$ cat config.mk
export PLATFORM = ihp-sg13g2
export DESIGN_NAME = pll_reset_sequencer_flat
export DESIGN_NICKNAME = d
export VERILOG_FILES = /design/src/rtl/pll_reset_sequencer_pkg.sv /design/src/rtl/pll_reset_sequencer_if.sv /design/src/rtl/pll_reset_sequencer_sync_2ff.sv /design/src/rtl/pll_reset_sequencer.sv /design/src/flat_wrapper.sv
export SDC_FILE = /design/constraint.sdc
export NUM_CORES = 1
export LEC_CHECK = 0
export ABC_CLOCK_PERIOD_IN_PS = 1150
export BUFFER_PORTS_ARGS = -buffer_cell sg13g2_buf_4
export CORE_MARGIN = 24
export CORE_UTILIZATION = 42
export CTS_CLUSTER_SIZE = 6
export DETAILED_ROUTE_END_ITERATION = 12
export HOLD_SLACK_MARGIN = 0.1
export MAX_ROUTING_LAYER = Metal4
export SYNTH_ARGS = -nofsm -noshare
export SYNTH_HDL_FRONTEND = slang
export SYNTH_SLANG_ARGS = --single-unit
$ cat constraint.sdc
create_clock -name i_sys_clk -period 1.15 [get_ports i_sys_clk]
set_input_delay 0.23 -clock i_sys_clk [delete_from_list [all_inputs] [get_ports i_sys_clk]]
set_output_delay 0.23 -clock i_sys_clk [all_outputs]
set_load 0.005 [all_outputs]
$ cat src/rtl/pll_reset_sequencer_pkg.sv
`default_nettype none
// +----------------------------------------------------------------------------+
// | pll_seq_pkg: state encoding, default timing and counter sizing helper.     |
// | Rev 1.0                                                                    |
// +----------------------------------------------------------------------------+
package pll_seq_pkg;

    localparam int unsigned DEF_PLL_RST_CYCLES = 24;
    localparam int unsigned DEF_LOCK_TIMEOUT   = 2400;
    localparam int unsigned DEF_LOCK_STABLE    = 240;
    localparam int unsigned DEF_RST_HOLD       = 16;
    localparam int unsigned DEF_MAX_RETRIES    = 7;

    localparam int unsigned RETRY_W = 4;
    localparam int unsigned STATE_W = 3;

    typedef enum logic [STATE_W-1:0] {
        ST_PLL_RESET = 3'd0,
        ST_WAIT_LOCK = 3'd1,
        ST_STABLE    = 3'd2,
        ST_RELEASE   = 3'd3,
        ST_RUN       = 3'd4,
        ST_FAULT     = 3'd5
    } state_e;

    function automatic int unsigned cnt_width(input int unsigned a, input int unsigned b,
                                              input int unsigned c, input int unsigned d);
        int unsigned m;
        m = a;
        if (b > m) m = b;
        if (c > m) m = c;
        if (d > m) m = d;
        return (m < 2) ? 32'd1 : 32'($clog2(m));
    endfunction

endpackage
`default_nettype wire

$ cat src/rtl/pll_reset_sequencer_if.sv
`default_nettype none
// +----------------------------------------------------------------------------+
// | pll_reset_sequencer_if: PLL control/status bundle of the reset sequencer.  |
// | Rev 1.0                                                                    |
// +----------------------------------------------------------------------------+
interface pll_reset_sequencer_if;
    import pll_seq_pkg::*;

    logic               i_pll_lock;
    logic               i_restart;
    logic               o_pll_resetb;
    logic               o_sys_rst;
    logic               o_ready;
    logic               o_lock_lost;
    logic               o_fault;
    logic [RETRY_W-1:0] o_retry_count;
    logic [STATE_W-1:0] o_state;

    modport master (
        input  i_pll_lock, i_restart,
        output o_pll_resetb, o_sys_rst, o_ready, o_lock_lost, o_fault, o_retry_count, o_state
    );

    modport slave (
        output i_pll_lock, i_restart,
        input  o_pll_resetb, o_sys_rst, o_ready, o_lock_lost, o_fault, o_retry_count, o_state
    );

endinterface
`default_nettype wire

$ cat src/rtl/pll_reset_sequencer_sync_2ff.sv
`default_nettype none
// +----------------------------------------------------------------------------+
// | sync_2ff: two-flop synchronizer, asynchronous reset to 0.                  |
// | Rev 1.0                                                                    |
// +----------------------------------------------------------------------------+
module sync_2ff #(
    parameter int unsigned WIDTH = 1
) (
    input  wire              i_clk,
    input  wire              i_rst,
    input  wire  [WIDTH-1:0] i_d,
    output logic [WIDTH-1:0] o_q
);

    logic [WIDTH-1:0] meta_q;

    always_ff @(posedge i_clk or posedge i_rst) begin
        if (i_rst) begin
            meta_q <= '0;
            o_q    <= '0;
        end else begin
            meta_q <= i_d;
            o_q    <= meta_q;
        end
    end

endmodule
`default_nettype wire

$ cat src/rtl/pll_reset_sequencer.sv
`default_nettype none
// +----------------------------------------------------------------------------+
// | pll_reset_sequencer: PLL reset/lock sequencing and system reset release.   |
// | Rev 1.0                                                                    |
// +----------------------------------------------------------------------------+
module pll_reset_sequencer
    import pll_seq_pkg::*;
#(
    parameter int unsigned PLL_RST_CYCLES = DEF_PLL_RST_CYCLES,
    parameter int unsigned LOCK_TIMEOUT   = DEF_LOCK_TIMEOUT,
    parameter int unsigned LOCK_STABLE    = DEF_LOCK_STABLE,
    parameter int unsigned RST_HOLD       = DEF_RST_HOLD,
    parameter int unsigned MAX_RETRIES    = DEF_MAX_RETRIES
) (
    input  wire                   i_sys_clk,
    input  wire                   i_rst,
    pll_reset_sequencer_if.master bus
);

    localparam int unsigned CNT_W = cnt_width(PLL_RST_CYCLES, LOCK_TIMEOUT, LOCK_STABLE, RST_HOLD);

    // The counter is reloaded with 0 on entry and counts down, so the value after
    // N-1 cycles in a state is -(N-1); reset and state entry share the same load.
    localparam logic [CNT_W-1:0] c_rst_end     = CNT_W'(0) - CNT_W'(PLL_RST_CYCLES - 1);
    localparam logic [CNT_W-1:0] c_timeout_end = CNT_W'(0) - CNT_W'(LOCK_TIMEOUT - 1);
    localparam logic [CNT_W-1:0] c_stable_end  = CNT_W'(0) - CNT_W'(LOCK_STABLE - 1);
    localparam logic [CNT_W-1:0] c_hold_end    = CNT_W'(0) - CNT_W'(RST_HOLD - 1);
    localparam logic [RETRY_W-1:0] c_max_retries = RETRY_W'(MAX_RETRIES);

    state_e             state_q, state_d;
    logic [CNT_W-1:0]   cnt_q, cnt_d;
    logic [RETRY_W-1:0] retry_q, retry_d;
    logic               lost_q, lost_d;
    logic               low_q, low_d;
    logic               resetb_q, sys_rst_q, ready_q, fault_q;
    logic               lock_s;

    sync_2ff #(.WIDTH(1)) u_lock_sync (
        .i_clk (i_sys_clk),
        .i_rst (i_rst),
        .i_d   (bus.i_pll_lock),
        .o_q   (lock_s)
    );

    always_comb begin
        state_d = state_q;
        retry_d = retry_q;
        lost_d  = lost_q;
        low_d   = (state_q == ST_RUN) && !lock_s;
        if (bus.i_restart) begin
            state_d = ST_PLL_RESET;
            retry_d = '0;
            lost_d  = 1'b0;
        end else begin
            case (state_q)
                ST_PLL_RESET: if (cnt_q == c_rst_end) state_d = ST_WAIT_LOCK;
                ST_WAIT_LOCK: begin
                    if (lock_s) begin
                        state_d = ST_STABLE;
                    end else if (cnt_q == c_timeout_end) begin
                        retry_d = (retry_q == '1) ? retry_q : retry_q + RETRY_W'(1);
                        state_d = (retry_d >= c_max_retries) ? ST_FAULT : ST_PLL_RESET;
                    end
                end
                ST_STABLE: begin
                    if (!lock_s)                    state_d = ST_WAIT_LOCK;
                    else if (cnt_q == c_stable_end) state_d = ST_RELEASE;
                end
                ST_RELEASE: begin
                    if (!lock_s)                  state_d = ST_PLL_RESET;
                    else if (cnt_q == c_hold_end) state_d = ST_RUN;
                end
                // A single low sample in RUN is treated as a glitch.
                ST_RUN: begin
                    if (!lock_s && low_q) begin
                        state_d = ST_PLL_RESET;
                        lost_d  = 1'b1;
                    end
                end
                ST_FAULT: state_d = ST_FAULT;
                default:  state_d = ST_PLL_RESET;
            endcase
        end
        cnt_d = (bus.i_restart || (state_d != state_q)) ? '0 : cnt_q - CNT_W'(1);
    end

    // Output flops are loaded from the next state so they track state_q exactly.
    always_ff @(posedge i_sys_clk or posedge i_rst) begin
        if (i_rst) begin
            state_q   <= ST_PLL_RESET;
            cnt_q     <= '0;
            retry_q   <= '0;
            lost_q    <= 1'b0;
            low_q     <= 1'b0;
            resetb_q  <= 1'b0;
            sys_rst_q <= 1'b1;
            ready_q   <= 1'b0;
            fault_q   <= 1'b0;
        end else begin
            state_q   <= state_d;
            cnt_q     <= cnt_d;
            retry_q   <= retry_d;
            lost_q    <= lost_d;
            low_q     <= low_d;
            resetb_q  <= !((state_d == ST_PLL_RESET) || (state_d == ST_FAULT));
            sys_rst_q <= (state_d != ST_RUN);
            ready_q   <= (state_d == ST_RUN);
            fault_q   <= (state_d == ST_FAULT);
        end
    end

    assign bus.o_pll_resetb  = resetb_q;
    assign bus.o_sys_rst     = sys_rst_q;
    assign bus.o_ready       = ready_q;
    assign bus.o_lock_lost   = lost_q;
    assign bus.o_fault       = fault_q;
    assign bus.o_retry_count = retry_q;
    assign bus.o_state       = state_q;

endmodule
`default_nettype wire

$ cat src/flat_wrapper.sv
// flat-port wrapper written by rule: the top's interface ports become plain ports
module pll_reset_sequencer_flat import pll_seq_pkg::*;
#(
    parameter int unsigned PLL_RST_CYCLES = DEF_PLL_RST_CYCLES,
    parameter int unsigned LOCK_TIMEOUT   = DEF_LOCK_TIMEOUT,
    parameter int unsigned LOCK_STABLE    = DEF_LOCK_STABLE,
    parameter int unsigned RST_HOLD       = DEF_RST_HOLD,
    parameter int unsigned MAX_RETRIES    = DEF_MAX_RETRIES
)
  (i_sys_clk, i_rst, bus_i_pll_lock, bus_i_restart, bus_o_pll_resetb, bus_o_sys_rst, bus_o_ready, bus_o_lock_lost, bus_o_fault, bus_o_retry_count, bus_o_state);
  pll_reset_sequencer_if bus_i ();
  input  wire i_sys_clk;
  input  wire i_rst;
  input wire logic [$bits(bus_i.i_pll_lock)-1:0] bus_i_pll_lock;
  input wire logic [$bits(bus_i.i_restart)-1:0] bus_i_restart;
  output wire logic [$bits(bus_i.o_pll_resetb)-1:0] bus_o_pll_resetb;
  output wire logic [$bits(bus_i.o_sys_rst)-1:0] bus_o_sys_rst;
  output wire logic [$bits(bus_i.o_ready)-1:0] bus_o_ready;
  output wire logic [$bits(bus_i.o_lock_lost)-1:0] bus_o_lock_lost;
  output wire logic [$bits(bus_i.o_fault)-1:0] bus_o_fault;
  output wire logic [$bits(bus_i.o_retry_count)-1:0] bus_o_retry_count;
  output wire logic [$bits(bus_i.o_state)-1:0] bus_o_state;
  assign bus_i.i_pll_lock = bus_i_pll_lock;
  assign bus_i.i_restart = bus_i_restart;
  assign bus_o_pll_resetb = bus_i.o_pll_resetb;
  assign bus_o_sys_rst = bus_i.o_sys_rst;
  assign bus_o_ready = bus_i.o_ready;
  assign bus_o_lock_lost = bus_i.o_lock_lost;
  assign bus_o_fault = bus_i.o_fault;
  assign bus_o_retry_count = bus_i.o_retry_count;
  assign bus_o_state = bus_i.o_state;
  pll_reset_sequencer #(.PLL_RST_CYCLES(PLL_RST_CYCLES), .LOCK_TIMEOUT(LOCK_TIMEOUT), .LOCK_STABLE(LOCK_STABLE), .RST_HOLD(RST_HOLD), .MAX_RETRIES(MAX_RETRIES)) u_core (.i_sys_clk(i_sys_clk), .i_rst(i_rst), .bus(bus_i));
endmodule
Yosys cells after proc, flatten, opt, wreduce, memory -nomap -nowiden
Index checks and enable logic that the tools add are counted.
{"block": "word_totals", "register_bits": 27, "latch_bits": 0, "ramBits": 0, "rom_bits": 0, "in_bits": 4, "word_cells": 63, "n_memories": 0}
{"block": "op_classes", "addsub": 2, "mul": 0, "n_div": 0, "order_cmp": 1, "eq_ne": 15, "shift": 0, "n_mux": 20, "n_bitwise": 0, "n_reduce_logical": 14}
{"cell": "12-bit == test, second input constant", "n": 3}
{"cell": "3-bit 2-to-1 mux", "n": 10}
{"cell": "4-bit 2-to-1 mux", "n": 5}
{"cell": "3-bit case mux with 6 select lines", "n": 1}
{"cell": "12-bit by 11-bit == test with 1-bit output, second input constant", "n": 1}
{"cell": "3-bit == test, second input constant", "n": 4}
{"cell": "12-bit 2-to-1 mux", "n": 1}
{"cell": "12-bit by 1-bit subtractor with 12-bit output, second input constant", "n": 1}
{"cell": "2-bit nonzero test", "n": 4}
{"cell": "3-bit by 2-bit == test with 1-bit output, second input constant", "n": 2}
{"cell": "3-bit zero test", "n": 2}
{"cell": "4-bit by 1-bit adder with 4-bit output, second input constant", "n": 1}
{"cell": "4-bit == test, second input constant", "n": 1}
{"cell": "4-bit by 3-bit >= comparator with 1-bit output, second input constant", "n": 1}
{"cell": "3-bit by 1-bit == test with 1-bit output, second input constant", "n": 1}
{"cell": "1-bit 2-to-1 mux", "n": 3}
{"cell": "3-bit != test", "n": 1}
{"cell": "3-bit != test, second input constant", "n": 1}
{"cell": "3-bit AND reduction", "n": 1}
{"cell": "1-bit logical AND", "n": 2}
{"cell": "1-bit zero test", "n": 2}
{"cell": "1-bit logical OR", "n": 2}
{"cell": "2-bit != test, second input constant", "n": 1}
{"cell": "2-bit AND reduction", "n": 1}

Longest topological paths before layout
Gate-level depths: netlist of run 1.
{"block": "depth", "ltp_word": 11, "depth_mapped": 8}

Cells and area by module
From an unflattened synthesis of run 1, not the netlist that was laid out.
{"block": "unflattened", "hier_cells": 141, "area_unflattened_um2": 2476.6}
{"mod": "pll_reset_sequencer", "n_inst": 1, "cells_each": 138, "area_each_um2": 2371.3, "seq_area_each_um2": 1224.7}
{"mod": "sync_2ff", "n_inst": 1, "cells_each": 3, "area_each_um2": 105.2, "seq_area_each_um2": 98.0}

Least setup slack after synthesis of run 1
Ideal clock, no wire load.
{"block": "synth_path", "path_type": "register -> register", "from": "register u_core.cnt_q[4]", "to": "register u_core.cnt_q[10]", "setup_time_ns": 0.128, "t_arrival_ns": 1.135, "required_time_ns": 1.022, "path_slack_ns": -0.113, "path_stages_with_launch": 8, "path_buffers": 1, "period_less_slack_ns": 1.263, "cell_sequence": "dfrbpq_1 > nor4_2 > and4_1 > a21oi_2 > or4_1 > mux2_1 > buf_8 > nor3_2"}
{"block": "synth_via", "elab_chain_len": 8, "word_cells_on_any_way": 17, "classes_between": "add/sub (1); eq/ne (5); mux (10); reduce/logical (1)"}
{"item": "from (decl)", "line": "pll_reset_sequencer.sv:31", "source": "logic [CNT_W-1:0] cnt_q, cnt_d;"}
{"item": "from (signal assigned)", "line": "pll_reset_sequencer.sv:101", "source": "cnt_q <= cnt_d;"}
{"item": "12-bit == test, or another cell as far along", "line": "pll_reset_sequencer.sv:71", "source": "else if (cnt_q == c_hold_end) state_d = ST_RUN;"}
{"item": "3-bit 2-to-1 mux, on equally long branches", "line": "pll_reset_sequencer.sv:71, pll_reset_sequencer.sv:60, pll_reset_sequencer.sv:67"}
{"item": "3-bit 2-to-1 mux, on equally long branches", "line": "pll_reset_sequencer.sv:70, pll_reset_sequencer.sv:58, pll_reset_sequencer.sv:66"}
{"item": "3-bit case mux with 6 select lines", "line": "pll_reset_sequencer.sv:55", "source": "case (state_q)"}
{"item": "3-bit 2-to-1 mux", "line": "pll_reset_sequencer.sv:50", "source": "if (bus.i_restart) begin"}
{"item": "3-bit != test", "line": "pll_reset_sequencer.sv:84", "source": "cnt_d = (bus.i_restart || (state_d != state_q)) ? '0 : cnt_q - CNT_W'(1);"}
{"item": "1-bit logical OR", "line": "pll_reset_sequencer.sv:84"}
{"item": "12-bit 2-to-1 mux (*)", "line": "pll_reset_sequencer.sv:84"}
{"item": "named net u_core.cnt_d[10]", "line": "pll_reset_sequencer.sv:31"}
The timed path passes the listed nets; every way through them passes the cells marked *.
A chain may end at the register's enable or synchronous reset.

Final worst setup path of run 1
{"block": "layout_path", "from": "register u_core.cnt_q[8]", "to": "register u_core.cnt_q[3]"}
{"block": "layout_via", "elab_chain_len": 8, "word_cells_on_any_way": 16, "classes_between": "eq/ne (5); mux (10); reduce/logical (1)"}
{"item": "12-bit == test, or another cell as far along", "line": "pll_reset_sequencer.sv:71"}
{"item": "3-bit 2-to-1 mux, on equally long branches", "line": "pll_reset_sequencer.sv:71, pll_reset_sequencer.sv:60, pll_reset_sequencer.sv:67"}
{"item": "3-bit 2-to-1 mux, on equally long branches", "line": "pll_reset_sequencer.sv:70, pll_reset_sequencer.sv:58, pll_reset_sequencer.sv:66"}
{"item": "3-bit case mux with 6 select lines (*)", "line": "pll_reset_sequencer.sv:55"}
{"item": "3-bit 2-to-1 mux (*)", "line": "pll_reset_sequencer.sv:50"}
{"item": "3-bit != test (*)", "line": "pll_reset_sequencer.sv:84"}
{"item": "1-bit logical OR (*)", "line": "pll_reset_sequencer.sv:84"}
{"item": "12-bit 2-to-1 mux (*)", "line": "pll_reset_sequencer.sv:84"}
{"item": "named net u_core.cnt_d[3]", "line": "pll_reset_sequencer.sv:31"}
Marked as above.

==> summary.txt, run 1 <==
Most Used Layer, Global Route -> Metal2
Hold Crit Class -> input pin to flip-flop
syn_nets -> 151
max cap viols -> 0
maximum fanout along the worst path -> 5
number of global-route vias before repair -> 1,364
critical path type -> flip-flop to flip-flop
CTS clk-pin slew, worst paths -> 0.05 ns
proportion of layout cells with a drive suffix above 1 -> 31.91%
Final WS setup -> -0.1450 ns
Hold Vio Cnt, Final -> 0
Psw -> 465.6 µW
core area -> 5951 µm²
detailed-route DRC error count -> 0
switch share -> 20.18%
Num CTS Buffers -> 5
failing checks -> negative setup slack
I/O pin cnt -> 16
GR Layer Usage Metal2 -> 11.98%
status -> complete, but fails checks
gpl congestion -> 0.6282
part of the power in registers -> 63.5%
DIE HEIGHT -> 126.8 µm
Synth Warn # -> 1
post-DP HPWL -> 3960 µm
P_int -> 1841 µW
Synth Flop Type -> dfrbpq_1
Netlist cell types -> 32
Metal3 Usage GRT -> 6.809%
Critical Path RT -> 1.22 ns
Avg Cell Area, Syn -> 17.72 µm²
critical path's slowest cell -> or4_1
drt initial violations -> 88
max-fanout violation count -> 0
Worst Setup Start Kind -> flip-flop
global route overflow -> 0
synth cell count leaders -> dfrbpq_1, nor2_1, nor3_2
Via Count -> 1,357
Final min period -> 1.295 ns
Clock power frac -> 16.4%
Slew headroom -> 89.09%
area growth from synthesis to layout -> 35.93%
initial antenna violation count -> 0
FP Rows -> 20
RSZ-0062 raised after global routing -> true
leakage -> 0.1682 µW
post-synth top area cell -> dfrbpq_1
Clock Skews -> 0.006251 ns
Fill cells -> 337
worst vdd ir -> 5.602 mV
Critical Path AT -> 1.37 ns
worst slew pin tran -> 0.2736 ns
DP Area -> 3262 µm²
final setup vio count -> 21
drt pass-1 iters -> 4
vias per cell -> 5.774
Die X -> 126.8 µm
count leader, synth -> dfrbpq_1
CP Capture Type -> flip-flop
clock root buffer -> buf_4
power share of the combinational group -> 20.1%
pin count of the biggest net entering global routing -> 9
synthesized area -> 2605 µm²
grt Metal4 use -> 0%
CP peak stage delay -> 0.21 ns
multi-input logic area -> 1268 µm²
Tcrit/Tclk final -> 112.6%
Synth top area share -> 50.77%
DRT Wirelength -> 5081 µm
n_taps -> 0
Cell Pwr Density -> 651.4 nW/µm²
Clock Tree Buf Depth -> 2
WHS -> 0.1610 ns
final instance area -> 3542 µm²
Die ar. -> 16,070 µm²
Final ANT Viol Nets -> 0
Fmax -> 772.2 MHz
nets@finish -> 238
synthesized flop and latch total -> 27
Ant. Diodes -> 0
Clock Sinks -> 27
htree depth -> 2
gr usage total -> 6.315%
Slew Viols, Final -> 0
first-pass GRT wire length -> 8143 µm
clock latency on the worst-skew pair -> 0.19 ns
Port-buffer cells -> 15
Seq/Total Area, Yosys -> 50.77%
Register Area -> 1339 µm²
Mapped Cells -> 147
crit-path cells -> buf_1, nor4_2, and4_1, a21oi_2, or4_1, mux2_2, buf_8, nor3_2
setup_tns -> -2.390 ns
Reg2Reg Setup Slack -> -0.14 ns
Synth area leaders -> dfrbpq_1, nor3_2, o21ai_1
Avg WL per Cell -> 21.62 µm
Starting Density -> 43.78%
CTS tree -> done
[routing by layer]
metal / part of all wire (%) / wire [µm]
Metal5: 0 / 0
Metal2: 57 / 2906
Metal3: 41 / 2074
Metal4: 2.0 / 100
[state kept, by name, summed over array words and instances, names as in the netlist]
name / flops
u_core.bus.o_pll_resetb: 1
u_core.cnt_q: 12
u_core.bus.o_sys_rst: 1
u_core.bus.o_fault: 1
u_core.bus.o_ready: 1
u_core.bus.o_lock_lost: 1
u_core.u_lock_sync.o_q: 1
u_core.u_lock_sync.meta_q: 1
u_core.bus.o_retry_count: 4
u_core.low_q: 1
u_core.bus.o_state: 3
[timing repair]
item,CTS,global route
pin swaps,15,7
setup buffers,7,3
hold buffers,0,1
hold endpoints to repair,0,1
resized for setup,19,7
setup endpoints to repair,21,23
[path summary, 6_finish.rpt]
check	start	to	depth (start not counted)
setup / recovery	u_core.cnt_q[8]	u_core.cnt_q[3]	8
hold / removal	bus_i_restart	u_core.bus.o_lock_lost	2
setup reg to reg	u_core.cnt_q[8]	u_core.cnt_q[3]	8
hold reg to reg	u_core.u_lock_sync.meta_q	u_core.u_lock_sync.o_q	0
max in group asynchronous	i_rst	u_core.cnt_q[6]	3
min in group asynchronous	i_rst	u_core.low_q	2
[power groups by stage]
stage                     Sequential, µW  Combinational, µW  Clock (µW)
after global placement              1480                421           0
after CTS                           1460                457         395
after floorplan                     1500                260           0
final                               1470                464         378
after detailed placement            1480                438           0
after global routing                1470                513         432
[layout make-up]
| cell class | instances | share of cell area [%] |
|---|---|---|
| multi-input combinational | 108 | 35.81 |
| clock buffer | 7 | 2.459 |
| clock inverter | 1 | 0.1537 |
| timing repair buffer | 85 | 22.69 |
| inverter | 7 | 1.076 |
| sequential | 27 | 37.81 |
[cell families (layout without fill, tap and decap cells)]
kind of cell	Yosys count	count (layout)	synth area share (%)
simple gates	76	76	30.85
flops	27	27	50.77
compound gates	22	22	8.635
mux	2	2	1.393
buf+inv	12	100	3.900
xor+xnor	8	8	4.457
[placed cells by master (no fill, tap or decap), drive strengths merged, types with 3 or more instances in the layout]
cell     n
buf     91
nor2b    8
nor4     4
a21oi    9
xnor2    4
nand2b   3
nand2    5
nor3    20
dfrbpq  27
xor2     4
and2     3
nand3    7
o21ai   10
nor2    12
inv      8
nand4    4
and4     3
[worst max-delay path, delay by kind of cell (launching register included)]
family          cells  cell delay [ns]
flops               1             0.19
compound gates      1             0.06
simple gates        4             0.58
buf+inv             2             0.17
mux                 1             0.17
[stage by stage]
| step | total power (µW) | cells | util [%] | setup WS, ns |
|---|---|---|---|---|
| finish | 2307 | 235 | 59.51 | -0.1450 |
| CTS | 2316 | 232 | 58.60 | -0.1261 |
| global placement | 1897 | 218 | 54.82 | -0.09748 |
| detailed placement | 1917 | 218 | 54.82 | -0.1446 |
| global route | 2418 | 235 | 59.51 | -0.2296 |
| floorplan | 1758 | 147 | - | -0.04851 |
No activity file was read; power rests on OpenSTA's default activity.
==> run 2: changes to the inputs <==
Settings changed: ABC_CLOCK_PERIOD_IN_PS 1150 to not set, BUFFER_PORTS_ARGS -buffer_cell sg13g2_buf_4 to not set, DONT_BUFFER_PORTS set to 1, MAX_ROUTING_LAYER Metal4 to not set.
==> run 2 against run 1 <==
The run still ends with negative setup slack unresolved. Utilization decreased by 2.0 points. Clock-buffer cell count did not move. Maximum frequency increased by 1.0%. Highest routed layer is now Metal5.
==> summary.txt, run 2 (synthesized netlist as in run 1, its figures left out) <==
worst r2r path cells -> 8
Starting Density -> 43.78%
Final ANT Viol Nets -> 0
Total Power -> 2344 µW
Fmax -> 780.0 MHz
Clock Sinks -> 27
Critical Path AT -> 1.37 ns
maximum fanout along the worst path -> 8
n_taps -> 0
drt pass-1 iters -> 4
Ant. Diodes -> 0
CTS clk-pin slew, worst paths -> 0.06 ns
Critical Path RT -> 1.24 ns
commonest cells after routing, fill and taps aside -> buf_1, nor3_2, dfrbpq_1
Num CTS Buffers -> 5
Hold Vio Cnt, Final -> 0
drt initial violations -> 121
Slew Viols, Final -> 0
Clock Skews -> 0.01453 ns
max cap viols -> 0
WHS -> 0.1717 ns
clock latency on the worst-skew pair -> 0.21 ns
vias per cell -> 5.946
Slew headroom -> 86.75%
Metal3 Usage GRT -> 6.405%
CP Capture Type -> flip-flop
Die X -> 126.8 µm
Via Count -> 1,332
max-fanout violation count -> 0
Port-buffer cells -> 0
Worst Setup Start Kind -> flip-flop
most common cell after layout, fill and taps aside -> buf_1
failing checks -> negative setup slack
nets@finish -> 227
initial antenna violation count -> 0
max reg flops -> 12
Hold Crit Class -> input pin to flip-flop
final setup vio count -> 21
pin count of the biggest net entering global routing -> 9
DIE HEIGHT -> 126.8 µm
area growth from synthesis to layout -> 31.34%
RSZ-0062 raised after global routing -> true
DRT Wirelength -> 5280 µm
Tcrit/Tclk final -> 111.5%
Cell Pwr Density -> 685.0 nW/µm²
Final min period -> 1.282 ns
Largest Register -> u_core.cnt_q
post-DP HPWL -> 3842 µm
Final WS setup -> -0.1321 ns
first-pass GRT wire length -> 8344 µm
Avg WL per Cell -> 23.57 µm
worst vdd ir -> 9.352 mV
hold depth -> 3
GR Layer Usage Metal2 -> 12.60%
status -> complete, but fails checks
gpl congestion -> 0.5041
number of global-route vias before repair -> 1,356
detailed-route DRC error count -> 0
critical path type -> flip-flop to flip-flop
Clock Tree Buf Depth -> 2
grt Metal4 use -> 0.4405%
FP Rows -> 20
global route overflow -> 0
Fill cells -> 321
core area -> 5951 µm²
CTS tree -> done
I/O pin cnt -> 16
htree depth -> 2
Die ar. -> 16,070 µm²
Most Used Layer, Global Route -> Metal2
clock root buffer -> buf_4
gr usage total -> 4.657%
proportion of layout cells with a drive suffix above 1 -> 30.36%
worst slew pin tran -> 0.3324 ns
leakage -> 0.1761 µW
[run 2: worst max-delay path: stages, from the launching register on]
cell and delay, ns:
dfrbpq_2 0.20, nor3_2 0.13, buf_2 0.12, nand4_1 0.11, o21ai_1 0.17, or4_1 0.15, mux2_1 0.14, buf_8 0.10
nor3_2 0.03
[run 2: through the flow]
stage | setup TNS, ns | setup slack (ns) | instances | cell area (µm²) | util [%]
global placement | -0.9754 | -0.07707 | 208 | 3079 | 51.74
detailed placement | -1.864 | -0.1274 | 208 | 3079 | 51.74
CTS | -1.245 | -0.1208 | 222 | 3313 | 55.67
floorplan | -0.4323 | -0.04851 | 147 | 2620 | -
finish | -1.723 | -0.1321 | 224 | 3422 | 57.50
global route | -3.696 | -0.2280 | 224 | 3422 | 57.50
[run 2: final timing paths]
check / start / endpoint / slack, ns
hold / removal: bus_i_restart / u_core.bus.o_retry_count[1] / 0.17
min in group asynchronous: i_rst / u_core.cnt_q[3] / 0.30
hold reg to reg: u_core.u_lock_sync.meta_q / u_core.u_lock_sync.o_q / 0.19
setup reg to reg: u_core.cnt_q[2] / u_core.cnt_q[8] / -0.13
setup / recovery: u_core.cnt_q[2] / u_core.cnt_q[8] / -0.13
max in group asynchronous: i_rst / u_core.cnt_q[4] / 0.55
[run 2: per-layer routing]
metal | vias to the layer above | routed length (µm)
Metal5 | - | 4
Metal4 | 2 | 260
Metal3 | 45 | 2018
Metal2 | 587 | 2996
Metal1 | 698 | -
[run 2: area by class of cell]
type / instances / area (µm²) / share of cell area, %
clock inverters: 1 / 5.443 / 0.1591
multi-input cells: 108 / 1312 / 38.34
flip-flops and latches: 27 / 1341 / 39.18
repair buffers: 74 / 638.7 / 18.66
clock buffers: 7 / 87.09 / 2.545
inverters: 7 / 38.10 / 1.113
[run 2: power by group]
group | switching, µW | internal [µW]
sequential | 47.6 | 1420
clock | 211 | 183
combinational | 236 | 246
[run 2: repair_timing]
action	4_1_cts	5_1_grt
setup buffers	6	5
hold endpoints to repair	10	0
gates resized for setup	17	19
pin swaps	17	15
gates cloned	0	0
hold buffers	2	0
endpoints found under the setup margin	21	22
==> run 3: changes to the inputs <==
Settings changed: ABC_AREA set to 1.
==> run 3 against run 2 <==
The flow still finishes with violations (negative setup slack). Largest power group unchanged. Critical path depth rose by 4. Combinational power grew 14%. Critical endpoint is now u_core.cnt_q[11]. Utilization down 0.93 points. Highest routed layer is now Metal4. Worst setup slack better by 0.0056 ns. Sequential power barely moved.
==> summary.txt, run 3 <==
status -> complete, but fails checks
failing checks -> negative setup slack
global route overflow -> 0
htree depth -> 2
initial antenna violation count -> 0
Clock Skews -> 0.005726 ns
n_taps -> 0
CTS tree -> done
drt initial violations -> 80
CP Capture Type -> flip-flop
post-synth top area cell -> dfrbpq_1
pin count of the biggest net entering global routing -> 9
Avg Cell Area, Syn -> 14.25 µm²
origin of the critical flop-to-flop path -> u_core.cnt_q[10]
Via Count -> 1,344
number of global-route vias before repair -> 1,389
I/O pin cnt -> 16
Num CTS Buffers -> 5
vias per cell -> 5.015
max-fanout violation count -> 0
Avg WL per Cell -> 18.37 µm
syn_nets -> 198
synthesized flop and latch total -> 27
area growth from synthesis to layout -> 25.46%
maximum fanout along the worst path -> 5
hold path start -> u_core.u_lock_sync.meta_q
Clock Tree Buf Depth -> 2
worst vdd ir -> 9.707 mV
max cap viols -> 0
worst slew pin tran -> 0.2321 ns
Ant. Diodes -> 0
Critical Path AT -> 1.36 ns
Fmax -> 783.4 MHz
Synth Flop Type -> dfrbpq_1
critical path type -> flip-flop to flip-flop
Slew Viols, Final -> 0
post-DP HPWL -> 3808 µm
Port-buffer cells -> 0
DRT Wirelength -> 4922 µm
drt pass-1 iters -> 4
synth cell count leaders -> nand2_1, inv_1, dfrbpq_1
Die X -> 129.1 µm
Die ar. -> 16,680 µm²
Final min period -> 1.276 ns
core area -> 6133 µm²
Synth Warn # -> 1
Worst Setup Start Kind -> flip-flop
Clock Sinks -> 27
Tcrit/Tclk final -> 111.0%
DIE HEIGHT -> 129.1 µm
proportion of layout cells with a drive suffix above 1 -> 25.00%
Starting Density -> 45.09%
CP Launch Point -> u_core.cnt_q[10]
setup_tns -> -1.598 ns
most common cell after layout, fill and taps aside -> buf_1
Final ANT Viol Nets -> 0
Mapped Cells -> 194
Metal3 wire length -> 2043 µm
first-pass GRT wire length -> 7833 µm
Hold Vio Cnt, Final -> 0
gr usage total -> 4.230%
FP Rows -> 20
DP Area -> 3186 µm²
Total Power -> 2371 µW
clock root buffer -> buf_4
Synth area leaders -> dfrbpq_1, nand2_1, nor2_1
commonest cells after routing, fill and taps aside -> buf_1, inv_1, nand2_1
CTS clk-pin slew, worst paths -> 0.05 ns
synthesized area -> 2765 µm²
RSZ-0062 raised after global routing -> true
Synth top area share -> 47.84%
final instance area -> 3469 µm²
Largest Register -> u_core.cnt_q
Cell Pwr Density -> 683.5 nW/µm²
Critical Path RT -> 1.23 ns
gpl congestion -> 0.4519
leakage -> 0.1803 µW
routed wl Metal4 -> 123 µm
Netlist cell types -> 20
Seq/Total Area, Yosys -> 47.84%
nets@finish -> 273
count leader, synth -> nand2_1
Slew headroom -> 90.74%
Metal2 wire length -> 2755 µm
Hold Crit Class -> flip-flop to flip-flop
clock latency on the worst-skew pair -> 0.20 ns
detailed-route DRC error count -> 0
Fill cells -> 364
max reg flops -> 12
final setup vio count -> 18
Final WS setup -> -0.1265 ns
run 3: kinds of logic after synthesis:
family          Yosys count  synth area share, %
compound gates           16                5.314
buf+inv                  36                8.727
xor+xnor                  8                4.200
simple gates            107                33.92
flops                    27                47.84
run 3: layout make-up:
cell class	count	area [µm²]	share of cell area, %
clock inverters	1	5.443	0.1569
flip-flops and latches	27	1335	38.49
inverters	34	197.8	5.701
repair buffers	70	569.7	16.42
clock buffers	5	72.58	2.092
multi-input cells	131	1288	37.13
run 3: power by group:
group / internal [µW] / total [µW] / switching (µW)
sequential: 1410 / 1470 / 52.1
combinational: 315 / 549 / 234
clock: 163 / 357 / 193
run 3: metal layers:
layer	up-vias	part of all wire, %	track usage, %
Metal5	-	0	0
Metal4	0	2.5	0
Metal3	28	42	6.826
Metal2	544	56	10.52
Metal1	772	-	-
run 3: worst max-delay path: stages (launching register included):
cell and delay [ns]:
dfrbpq_2 0.20, nand2_2 0.08, buf_1 0.09, nor2_1 0.07
nand3_1 0.14, nand2_1 0.06, nand2_1 0.07, nand2_2 0.05
nand3_1 0.10, a21oi_2 0.09, nand2_2 0.08, buf_4 0.10
nor2b_1 0.05
run 3: stage by stage:
step | util, % | worst slack, ns | cells | hold slack, ns
after detailed placement | 51.95 | -0.09180 | 253 | 0.1853
after global placement | 51.95 | -0.09295 | 253 | 0.1872
after global routing | 56.57 | -0.2329 | 268 | 0.2085
after CTS | 54.94 | -0.06865 | 265 | 0.1999
final | 56.57 | -0.1265 | 268 | 0.2004
after floorplan | - | 0.04881 | 194 | 0.1836
run 3: path summary, 6_finish.rpt:
| check | depth (start not counted) | slack [ns] | to |
|---|---|---|---|
| max | 12 | -0.13 | u_core.cnt_q[11] |
| min | 0 | 0.20 | u_core.u_lock_sync.o_q |
| max reg2reg | 12 | -0.13 | u_core.cnt_q[11] |
| min reg2reg | 0 | 0.20 | u_core.u_lock_sync.o_q |
| max in group asynchronous | 2 | 0.57 | u_core.cnt_q[2] |
| min in group asynchronous | 1 | 0.27 | u_core.low_q |
run 3: repair_timing:
| action | 4_1_cts | 5_1_grt |
|---|---|---|
| hold buffers | 2 | 0 |
| endpoints found under the hold margin | 4 | 0 |
| endpoints found under the setup margin | 18 | 22 |
| setup buffers | 4 | 3 |
| pin swaps | 12 | 11 |
| gates resized for setup | 13 | 19 |
